## src/rtl/alu_arb_pkg.sv

```systemverilog
// Shared types and constants for the ALU arbiter: FSM states, ALU opcodes and
// the bit positions of the packed {carry, zero, overflow} flag triple.
package alu_arb_pkg;

    typedef enum logic {IDLE, EXEC} state_e;

    localparam logic [3:0] OP_AND = 4'b0000;
    localparam logic [3:0] OP_OR  = 4'b0001;
    localparam logic [3:0] OP_ADD = 4'b0010;
    localparam logic [3:0] OP_SUB = 4'b0110;
    localparam logic [3:0] OP_SLT = 4'b0111;
    localparam logic [3:0] OP_NOR = 4'b1100;
    localparam logic [3:0] OP_EQ  = 4'b1111;

    localparam int unsigned FLAG_OVF   = 0;
    localparam int unsigned FLAG_ZERO  = 1;
    localparam int unsigned FLAG_CARRY = 2;
    localparam int unsigned NUM_FLAGS  = 3;

endpackage

```

## src/rtl/alu_arbiter_rr_arb2.sv

```systemverilog
// Two-input round-robin grant, purely combinational. The pointer selects the
// winner only when both inputs request; the pointer register lives in the parent.
module rr_arb2 (
    input  logic [1:0] req,
    input  logic       ptr,
    output logic [1:0] gnt,
    output logic       gnt_idx,
    output logic       gnt_valid
);

    always_comb begin
        gnt = req;
        if (req == 2'b11) begin
            gnt = ptr ? 2'b10 : 2'b01;
        end
    end

    assign gnt_idx   = (req == 2'b11) ? ptr : req[1];
    assign gnt_valid = |req;

endmodule

```

## src/rtl/alu_arbiter.sv

```systemverilog
// Round-robin sequencer for a shared external ALU: grants one of two requesters,
// drives the ALU from registered operands, and parks result/flags in per-requester slots.
module alu_arbiter
    import alu_arb_pkg::*;
#(
    parameter int unsigned WIDTH = 32,
    parameter int unsigned SEL_W = 4
) (
    input  logic                   clk,
    input  logic                   rst_n,
    input  logic [1:0]             req_valid,
    output logic [1:0]             req_ready,
    input  logic [2*WIDTH-1:0]     req_a,
    input  logic [2*WIDTH-1:0]     req_b,
    input  logic [2*SEL_W-1:0]     req_sel,
    output logic [1:0]             resp_valid,
    input  logic [1:0]             resp_ready,
    output logic [2*WIDTH-1:0]     resp_result,
    output logic [2*NUM_FLAGS-1:0] resp_flags,
    output logic [WIDTH-1:0]       alu_a,
    output logic [WIDTH-1:0]       alu_b,
    output logic [SEL_W-1:0]       alu_sel,
    input  logic [WIDTH-1:0]       alu_out,
    input  logic                   alu_carry,
    input  logic                   alu_zero,
    input  logic                   alu_ovf
);

    state_e state_q, state_d;
    logic   ptr_q;
    logic   gidx_q;

    logic [1:0] eligible;
    logic [1:0] gnt;
    logic       gnt_idx;
    logic       gnt_valid;

    logic [WIDTH-1:0]     alu_a_q, alu_b_q;
    logic [SEL_W-1:0]     alu_sel_q;
    logic [1:0]           resp_valid_q;
    logic [WIDTH-1:0]     result_q [2];
    logic [NUM_FLAGS-1:0] flags_q  [2];
    logic [NUM_FLAGS-1:0] flags_d;

    // A slot being drained this cycle still counts as occupied: no bypass.
    assign eligible = req_valid & ~resp_valid_q;

    rr_arb2 u_rr_arb2 (
        .req       (eligible),
        .ptr       (ptr_q),
        .gnt       (gnt),
        .gnt_idx   (gnt_idx),
        .gnt_valid (gnt_valid)
    );

    always_ff @(posedge clk or negedge rst_n) begin
        if (!rst_n) begin
            state_q <= IDLE;
        end else begin
            state_q <= state_d;
        end
    end

    always_comb begin
        state_d = state_q;
        unique case (state_q)
            IDLE: if (gnt_valid) state_d = EXEC;
            EXEC: state_d = IDLE;
            default: state_d = IDLE;
        endcase
    end

    always_comb begin
        req_ready = '0;
        if (state_q == IDLE) begin
            req_ready = gnt;
        end
    end

    always_comb begin
        flags_d             = '0;
        flags_d[FLAG_CARRY] = alu_carry;
        flags_d[FLAG_ZERO]  = alu_zero;
        flags_d[FLAG_OVF]   = alu_ovf;
    end

    always_ff @(posedge clk or negedge rst_n) begin
        if (!rst_n) begin
            ptr_q        <= 1'b0;
            gidx_q       <= 1'b0;
            alu_a_q      <= '0;
            alu_b_q      <= '0;
            alu_sel_q    <= '0;
            resp_valid_q <= '0;
            result_q[0]  <= '0;
            result_q[1]  <= '0;
            flags_q[0]   <= '0;
            flags_q[1]   <= '0;
        end else begin
            if (state_q == IDLE && gnt_valid) begin
                alu_a_q   <= gnt_idx ? req_a[2*WIDTH-1:WIDTH] : req_a[WIDTH-1:0];
                alu_b_q   <= gnt_idx ? req_b[2*WIDTH-1:WIDTH] : req_b[WIDTH-1:0];
                alu_sel_q <= gnt_idx ? req_sel[2*SEL_W-1:SEL_W] : req_sel[SEL_W-1:0];
                gidx_q    <= gnt_idx;
            end
            for (int i = 0; i < 2; i++) begin
                if (resp_ready[i]) resp_valid_q[i] <= 1'b0;
            end
            // The captured slot was empty at grant, so this never races a drain.
            if (state_q == EXEC) begin
                resp_valid_q[gidx_q] <= 1'b1;
                result_q[gidx_q]     <= alu_out;
                flags_q[gidx_q]      <= flags_d;
                ptr_q                <= ~gidx_q;
            end
        end
    end

    assign resp_valid  = resp_valid_q;
    assign resp_result = {result_q[1], result_q[0]};
    assign resp_flags  = {flags_q[1], flags_q[0]};
    assign alu_a       = alu_a_q;
    assign alu_b       = alu_b_q;
    assign alu_sel     = alu_sel_q;

endmodule

```

## config.mk

```make
export PLATFORM = asap7
export DESIGN_NAME = alu_arbiter
export DESIGN_NICKNAME = d
export VERILOG_FILES = /design/src/rtl/alu_arb_pkg.sv /design/src/rtl/alu_arbiter_rr_arb2.sv /design/src/rtl/alu_arbiter.sv
export SDC_FILE = /design/constraint.sdc
export NUM_CORES = 1
export LEC_CHECK = 0
export ABC_AREA = 1
export BUFFER_PORTS_ARGS = -buffer_cell BUFx4_ASAP7_75t_R
export CORE_MARGIN = 1
export CORE_UTILIZATION = 55
export CORNER = TC
export CTS_CLUSTER_DIAMETER = 30
export DETAILED_ROUTE_END_ITERATION = 6
export GPL_ROUTABILITY_DRIVEN = 0
export PLACE_DENSITY = 0.89
export SYNTH_ARGS = -nofsm -noshare
export SYNTH_HDL_FRONTEND = slang
export SYNTH_SLANG_ARGS = --single-unit
```

## constraint.sdc

```tcl
# times in ps, capacitances in fF
create_clock -name clk -period 460 [get_ports clk]
set_clock_uncertainty 5 [all_clocks]
set_input_delay 138 -clock clk [delete_from_list [all_inputs] [get_ports clk]]
set_output_delay 138 -clock clk [all_outputs]
set_load 2 [all_outputs]
```

### Yosys cells after proc, flatten, opt, wreduce, memory -nomap -nowiden

Index checks and enable logic that the tools add are counted.

| storage, ports and cells | value |
|---|---|
| register bits | 143 |

| cells by class | value |
|---|---|
| order comparisons | 4 |
| equality and inequality tests | 1 |
| bitwise operators | 6 |
| reduce and logical (&&, ||, !) cells | 4 |
| mux-type cells | 20 |

Operators with widths:

| operator | number |
|---|---|
| $mux W32 | 3 |
| $bwmux W64 | 1 |
| $demux W32 S1 | 1 |
| $mux W2 | 4 |
| $bwmux W6 | 1 |
| $mux W1 | 5 |
| $mux W4 | 1 |
| $demux W3 S1 | 1 |
| $logic_and A1 B1 Y1 | 3 |
| $mux W3 | 1 |
| $and A2 B2 Y2 | 1 |
| $eq A2 B2 Y1 const B | 1 |
| $ge A2 B2 Y1 const B | 1 |
| $lt A1 B2 Y1 const B | 1 |
| $lt A2 B1 Y1 const B | 1 |
| $not A1 Y1 | 2 |
| $not A1 Y2 | 1 |
| $not A2 Y2 | 1 |
| $or A2 B2 Y2 | 1 |
| $pmux W1 S2 | 1 |
| $reduce_or A2 Y1 | 1 |
| $demux W1 S1 | 1 |
| $ge A1 B1 Y1 const B | 1 |

### Longest topological paths before layout

Gate-level depths: netlist of run 1.

| depth | value |
|---|---|
| depth in word-level cells | 6 |
| mapped depth | 7 |
| depth with buffers taken out | 5 |

### Modules after synthesis

A second synthesis of run 1 with hierarchy kept.

| unflattened totals | value |
|---|---|
| cell total of the unflattened synthesis | 943 |
| area total of the unflattened synthesis | 119.658 µm² |

By module, submodules not included:

| module | area an instance (µm²) | cells an instance | times used | seq. area each (µm²) |
|---|---|---|---|---|
| alu_arbiter | 119.017 | 936 | 1 | 54.208 |
| rr_arb2 | 0.642 | 7 | 1 | 0.000 |

### Worst setup path after synthesis of run 1

Ideal clock, no wire load.

| path | value |
|---|---|
| kind | input-to-output |
| start | in req_valid[0] |
| end | out req_ready[1] |
| setup slack | 68.0 ps |
| arrival | 249.0 ps |
| required time | 317.0 ps |
| path buffers | 1 |
| cell stages on the path | 5 |
| path through | AND2x2 > AOI21x1 > BUFx3 > NAND2x1 > INVx1 |

| on the way | value |
|---|---|
| longest elaborated chain between the ends | 4 |

RTL lines:

| element | line | source |
|---|---|---|
| start, declared | alu_arbiter.sv:11 | `input logic [1:0] req_valid,` |
| $and A2 B2 Y2 | alu_arbiter.sv:46 | `assign eligible = req_valid & ~resp_valid_q;` |
| $eq A2 B2 Y1 | alu_arbiter_rr_arb2.sv:13 | `if (req == 2'b11) begin` |
| $mux W2 | alu_arbiter_rr_arb2.sv:13 |  |
| $mux W2 | alu_arbiter.sv:75 | `if (state_q == IDLE) begin` |
| end, declared | alu_arbiter.sv:12 | `output logic [1:0] req_ready,` |

Every way passes these cells.

### Final worst setup path of run 1

| path | value |
|---|---|
| start | reg resp_valid_q[0] (netlist: resp_valid[0]) |
| end | out req_ready[1] |

| on the way | value |
|---|---|
| longest elaborated chain between the ends | 5 |

RTL lines:

| element | line | source |
|---|---|---|
| start, declared | alu_arbiter.sv:40 | `logic [1:0] resp_valid_q;` |
| start signal, assigned | alu_arbiter.sv:94 | `resp_valid_q <= '0;` |
| start signal, assigned by index | alu_arbiter.sv:107 | `if (resp_ready[i]) resp_valid_q[i] <= 1'b0;` |
| start signal, assigned by index | alu_arbiter.sv:111 | `resp_valid_q[gidx_q] <= 1'b1;` |
| $not A2 Y2 | alu_arbiter.sv:46 |  |
| $and A2 B2 Y2 | alu_arbiter.sv:46 |  |
| $eq A2 B2 Y1 | alu_arbiter_rr_arb2.sv:13 |  |
| $mux W2 | alu_arbiter_rr_arb2.sv:13 |  |
| $mux W2 | alu_arbiter.sv:75 |  |

Every way passes these cells.

==> impl_metrics.py, run 1 <==
metrics = {
    "status": {
        "status": "finished, final reports clean",
    },
    "sta": {
        "timing.final.hold_violations": 0,
        "fmaxAchievable_ghz": 2.43,
        "setup_viol": 0,
        "setup_total_negative_slack_ps": 0,
        "min_period_ps": 412,
        "whs_ps": 59.5,
        "worst_pin_slew_ps": 223,
        "drv_slew": 0,
        "max_slew_margin_pct": 30.2,
        "rsz0062_at_grt": "false",
        "fraction_of_the_cycle_the_final_worst_path_needs_pct": 89.6,
    },
    "yosys": {
        "number_of_synthesis_warnings": 1,
        "synth.cell_area_sq_um": 109,
        "synth_cell_type_count": 17,
        "fraction_of_the_yosys_area_taken_by_sequential_cells_pct": 49.9,
        "synthesis.area_per_instance_sq_um": 0.141,
        "ys_seq_elements": 143,
        "netlist_instances": 771,
    },
    "finish": {
        "area.growth.synth_to_final_pct": 40.9,
        "final_net_count": 1387,
        "most_frequent_cells_in_the_layout": "BUFx4, OAI21x1, INVx1, DFFASRHQNx1, TIEHIx1",
        "stdcell_area_sq_um": 153,
        "nFillCells": 938,
        "final_common_cell": "BUFx4",
        "antenna_cells": 0,
        "layout-drive-gt1-share_pct": 30.3,
    },
    "placement": {
        "place.port_buffers": 318,
        "placement.cell_area_sq_um": 148,
        "hpwl_microns": 2030,
    },
    "detailed_routing": {
        "routedWlPerCell_microns": 2.04,
        "vias": 8526,
        "detailedRoute.firstIterationViolations": 176,
        "drt-vias-per-instance": 6.43,
        "ant_nets": 0,
        "drtPass1Iterations": 4,
        "drc": 0,
        "drt-total-wl_microns": 2710,
    },
    "floorplanning": {
        "starting_density_pct": 56.4,
        "pin_count": 319,
        "die_h_microns": 16.0,
        "dieArea_sq_um": 258,
        "core-area_sq_um": 193,
        "cell_row_count": 51,
        "die_w_microns": 16.0,
    },
    "setup_path": {
        "category_of_the_worst_setup_path_launch_point": "flop",
        "worstPathCellList": "AND2x2 -> AOI21x1 -> NAND2x1 -> INVx1 -> BUFx4",
        "worstSetupPathType": "reg2out",
        "ff2ff_path_depth": 5,
        "setup.worst_path.start": "resp_valid[0]$_DFF_PN0_",
        "slowest_stage": "DFFASRHQNx1",
        "worst_path_dominant_cell_family": "flip-flops",
        "max_stage_delay_ps": 74,
        "worst-path-buf-inv": 2,
        "arrival_time_at_the_worst_endpoint_ps": 269,
        "cp.depth": 5,
        "worst_ep_required_time_ps": 317,
        "critPathCaptureType": "output port",
        "r2r_start": "resp_valid[0]$_DFF_PN0_",
        "crit_fanout": 4,
    },
    "clock_tree": {
        "cts_repair_resize_count": 0,
        "post_cts_hold_buffer_count": 0,
        "clk_path_buf_depth": 2,
        "cts.repair_timing.setup_buffer_count": 0,
        "cts.clk_slew.worst_paths_ps": 17,
        "tritoncts_buffers": 17,
        "cts-root-buf": "BUFx4",
        "clkLatencyLatePin_ps": 82,
        "clock_tree_from_tritoncts": "done",
        "htree_num_levels": 4,
        "cts.sinks": 143,
    },
    "flow_run": {
        "number_of_maximum_capacitance_constraint_violations": 0,
    },
    "power": {
        "power-per-cell-area_nw_per_um2": 15600,
        "ir_drop_mv": 6.69,
        "static-leakage-power_uw": 0.108,
    },
    "grt": {
        "pin_count_of_the_biggest_net_entering_global_routing": 69,
        "grt_first_pass_wirelength_microns": 4230,
        "grt_pass1_vias": 8092,
        "grtUsageTotal_pct": 12.8,
        "total_global_routing_overflow": 0,
    },
    "hold_path": {
        "hold_class": "reg2reg",
        "hold_path_depth": 3,
        "min_from": "alu_a[3]$_DFFE_PN0P_",
    },
}
synth_stat cells:
master	count	area share, %
BUFx4f	2	0.21
INVx1	144	5.8
NAND2x1	2	0.16
DFFASRHQNx1	143	50
NAND2x2	1	0.13
TIEHIx1	1	0.040
OA211x2	1	0.11
BUFx3	12	0.97
INVx2	2	0.11
AND3x1	35	2.8
AO21x1	72	5.8
BUFx6f	2	0.27
BUFx2	38	2.6
AND2x2	3	0.24
OAI21x1	207	22
AOI21x1	2	0.21
NOR2x1	104	8.4
final cells by class:
| cell class | instances | area [sq um] | share of cell area (%) |
|---|---|---|---|
| tie cells | 143 | 6.25 | 4.09 |
| multi-input cells | 427 | 43.5 | 28.5 |
| inverters | 146 | 6.43 | 4.20 |
| flip-flops and latches | 143 | 54.2 | 35.4 |
| clock buffers | 18 | 3.57 | 2.34 |
| well taps | 102 | 2.97 | 1.94 |
| clock inverters | 14 | 1.74 | 1.13 |
| repair buffers | 332 | 34.3 | 22.4 |
final timing paths:
path                       slack, ps               endpoint
min in group asynchronous         78   alu_b[9]$_DFFE_PN0P_
hold reg to reg                   59   alu_a[3]$_DFFE_PN0P_
setup reg to reg                 143  alu_a[17]$_DFFE_PN0P_
max in group asynchronous        262  alu_a[27]$_DFFE_PN0P_
setup / recovery                  48           req_ready[1]
hold / removal                    59   alu_a[3]$_DFFE_PN0P_
per-stage QoR:
stage | worst slack (ps) | utilization (%) | instances | power [uW]
finish | 47.9 | 79.4 | 1325 | 2390
CTS | 46.5 | 79.4 | 1325 | 2390
global placement | 53.0 | 76.7 | 1293 | 2040
global route | 35.2 | 79.4 | 1325 | 2470
floorplan | 68.0 | - | 913 | 1620
detailed placement | 53.2 | 76.7 | 1293 | 2060
routing by layer:
layer / vias up / part of all wire, % / wire, microns / track usage (%)
M1: 3176 / - / - / -
M2: 4386 / 30 / 806 / 26.8
M3: 779 / 45 / 1220 / 23.6
M4: 185 / 18 / 480 / 7.64
M5: 0 / 7.5 / 202 / 5.93
M6: 0 / 0 / 0 / 0
M7: - / 0 / 0 / 0
report_power, final:
part	internal, uW	total (uW)	switching (uW)
combinational	585	1340	754
clock	177	340	163
sequential	631	709	77.4
total	1390	2390	994
worst reg2reg max path: cells and delay by family, from the launching register on:
kind	cells	stage delay [ps]
AND/OR/NAND/NOR	2	64
flip-flops	1	72
buffers and inverters	1	64
AO/OA/AOI/OAI	2	93
registers in the layout, summed over array words and instances (netlist names):
name,cells
state_q,1
gidx_q,1
resp_result,64
alu_a,32
ptr_q,1
resp_valid,2
alu_b,32
alu_sel,4
resp_flags,6
cell families after synthesis:
| kind of cell | Yosys count | share of synthesized area [%] |
|---|---|---|
| AO/OA/AOI/OAI | 282 | 28.4 |
| buffers and inverters | 200 | 9.91 |
| flip-flops | 143 | 49.9 |
| other | 1 | 0.0403 |
| AND/OR/NAND/NOR | 145 | 11.7 |
(Power assumes the default switching activity.)
==> inputs of run 2 (changes only) <==
--- a/config.mk
+++ b/config.mk
@@ -5,10 +5,9 @@
 export SDC_FILE = /design/constraint.sdc
 export NUM_CORES = 1
 export LEC_CHECK = 0
-export ABC_AREA = 1
 export BUFFER_PORTS_ARGS = -buffer_cell BUFx4_ASAP7_75t_R
 export CORE_MARGIN = 1
-export CORE_UTILIZATION = 55
+export CORE_UTILIZATION = 56
 export CORNER = TC
 export CTS_CLUSTER_DIAMETER = 30
 export DETAILED_ROUTE_END_ITERATION = 6
==> run 2 against run 1 <==
  * Global-route usage increased by 0.64 points
  * Power increased by 0.49%
  * Register-to-register slack worse by 58 ps
  * Combinational power fell by 5%
  * Maximum frequency decreased by 2.0%
  * Non-clock buffer count increased by 2
  * Clock power is 4% higher
==> impl_metrics.py, run 2 <==
metrics = {
    "setup_path": {
        "worstSetupPathType": "reg2out",
        "critPathCaptureType": "output port",
        "crit_fanout": 7,
        "worst_ep_required_time_ps": 317,
        "setup.worst_path.start": "resp_valid[0]$_DFF_PN0_",
        "r2r_start": "resp_valid[0]$_DFF_PN0_",
        "category_of_the_worst_setup_path_launch_point": "flop",
        "arrival_time_at_the_worst_endpoint_ps": 277,
    },
    "clock_tree": {
        "cts.repair_timing.setup_buffer_count": 0,
        "post_cts_hold_buffer_count": 0,
        "cts_repair_resize_count": 0,
        "htree_num_levels": 4,
        "clock_tree_from_tritoncts": "done",
        "clk_path_buf_depth": 2,
        "cts.clk_slew.worst_paths_ps": 16,
        "tritoncts_buffers": 17,
        "clkLatencyLatePin_ps": 84,
        "cts.sinks": 143,
        "cts-root-buf": "BUFx4",
    },
    "placement": {
        "place.port_buffers": 318,
        "post-place-cells": 1297,
        "hpwl_microns": 2140,
    },
    "yosys": {
        "ys_seq_elements": 143,
        "netlist.area_leader.share_pct": 46.3,
        "synth_ff_type": "DFFASRHQNx1",
        "fraction_of_the_yosys_area_taken_by_sequential_cells_pct": 46.3,
        "synth_comb_area_leader": "compound AO/OA/AOI/OAI gates",
        "netlist_instances": 794,
        "number_of_synthesis_warnings": 1,
        "synthTopCellsByArea": "DFFASRHQNx1, AOI211x1, AOI22x1",
        "post_synth_xor_area_fraction_pct": 0,
        "async_reset_ff_share_pct": 100,
        "synthesis.area_per_instance_sq_um": 0.147,
        "synth_cell_type_count": 24,
        "synthAdderAreaFrac_pct": 0,
        "synth.cell_area_sq_um": 117,
        "synth_simple_gate_area_share_pct": 11.2,
        "synth_commonest_cells": "DFFASRHQNx1, INVx1, AND3x1",
        "fraction_of_the_mapped_netlist_area_in_compound_gates_pct": 31.3,
        "netlist.top_cell.by_area": "DFFASRHQNx1",
    },
    "power": {
        "pwr-share-clk_pct": 14.7,
        "power.switching_fraction_pct": 41.1,
        "power_frac_comb_pct": 53.1,
        "power-per-cell-area_nw_per_um2": 15000,
        "internal-power_uw": 1410,
        "seqPwrFrac_pct": 32.1,
        "ir_drop_mv": 6.11,
        "static-leakage-power_uw": 0.110,
        "switchingPower_uw": 987,
    },
    "hold_path": {
        "min_from": "alu_a[30]$_DFFE_PN0P_",
        "hold_class": "reg2reg",
    },
    "detailed_routing": {
        "ant_nets": 0,
        "routed-wl-m3_microns": 1370,
        "routedWlPerCell_microns": 2.26,
        "drt-vias-per-instance": 6.99,
        "drc": 0,
        "m2_length_microns": 855,
        "m4_length_microns": 543,
        "detailedRoute.firstIterationViolations": 253,
        "drtPass1Iterations": 4,
        "drt-total-wl_microns": 3000,
        "vias": 9294,
    },
    "floorplanning": {
        "dieArea_sq_um": 271,
        "pin_count": 319,
        "starting_density_pct": 56.7,
        "die_w_microns": 16.5,
        "core-area_sq_um": 206,
        "cell_row_count": 53,
        "die_h_microns": 16.5,
    },
    "grt": {
        "pin_count_of_the_biggest_net_entering_global_routing": 104,
        "grt_pass1_vias": 8723,
        "total_global_routing_overflow": 0,
        "grtUsageTotal_pct": 13.5,
        "grt_first_pass_wirelength_microns": 4580,
    },
    "sta": {
        "max_slew_margin_pct": 7.57,
        "fmaxAchievable_ghz": 2.38,
        "rsz0062_at_grt": "false",
        "timing.final.hold_violations": 0,
        "worst_pin_slew_ps": 296,
        "drv_slew": 0,
        "setup_total_negative_slack_ps": 0,
        "fraction_of_the_cycle_the_final_worst_path_needs_pct": 91.4,
        "setup_viol": 0,
        "min_period_ps": 420,
    },
    "finish": {
        "layout-drive-gt1-share_pct": 30.5,
        "antenna_cells": 0,
        "final_common_cell": "BUFx4",
        "area.growth.synth_to_final_pct": 36.5,
        "instances_no_fill": 1329,
        "largest_register_ff_count": 64,
        "final_net_count": 1387,
        "most_frequent_cells_in_the_layout": "BUFx4, INVx1, DFFASRHQNx1, TIEHIx1, AND3x1",
    },
    "status": {
        "status": "finished, final reports clean",
    },
    "flow_run": {
        "number_of_maximum_capacitance_constraint_violations": 0,
    },
}
run 2: changes by cell type after synthesis, sizes merged, moves of 2 or more:
cell    before  now
NOR2       104   36
AOI211       0   68
OAI21      207   69
BUF         54   79
AND3        35  105
AND2         3    0
INV        146  144
AOI22        0   69
run 2: power by group through the flow:
stage,Combinational [uW],Clock (uW),Sequential (uW)
3_5_place_dp,1270,0,778
2_1_floorplan,876,0,753
6_report,1270,354,771
3_3_place_gp,1260,0,775
4_1_cts,1280,355,771
5_1_grt,1330,367,780
run 2: final timing paths:
kind	endpoint	slack (ps)	depth (start not counted)
worst max register to register	alu_a[27]$_DFFE_PN0P_	85	4
min in group asynchronous	resp_result[52]$_DFFE_PN0P_	56	1
worst min-delay path	alu_a[30]$_DFFE_PN0P_	52	1
worst min register to register	alu_a[30]$_DFFE_PN0P_	52	1
max in group asynchronous	resp_result[25]$_DFFE_PN0P_	257	2
worst max-delay path	req_ready[1]	40	3
run 2: kinds of logic (layout without fill, tap and decap cells):
family | Yosys count | count (layout)
AO/OA/AOI/OAI | 281 | 281
buffers and inverters | 223 | 510
AND/OR/NAND/NOR | 146 | 146
flip-flops | 143 | 143
other | 1 | 143
run 2: per-stage QoR:
step	setup slack, ps	util, %	power, uW	area (sq um)	hold slack [ps]
2_1_floorplan	71.3	-	1630	123	50.1
3_3_place_gp	59.5	74.7	2030	154	51.6
3_5_place_dp	55.7	74.7	2050	154	51.9
4_1_cts	38.3	77.5	2400	160	51.8
5_1_grt	27.8	77.5	2480	160	52.8
6_report	39.6	77.5	2400	160	51.6
run 2: worst max-delay path, cell delays in order, from the launching register on:
cell and delay, ps:
DFFASRHQNx1 92, NAND3x2 31, AND4x1 37, BUFx4 30
run 2: layout make-up:
type                       count  area (sq um)
clock inverter                14          2.14
inverter                     144          6.33
multi-input combinational    427          49.8
fill                         976          46.5
timing repair buffer         334          34.4
clock buffer                  18          3.57
sequential                   143          54.2
tie                          143          6.25
tap                          106          3.09
run 2: routing by layer:
layer  vias up  global-route usage (%)
M1        3384                       -
M2        4895                    28.7
M3         824                    24.9
M4         183                    7.74
M5           6                    5.86
M6           2                       0
M7           -                       0
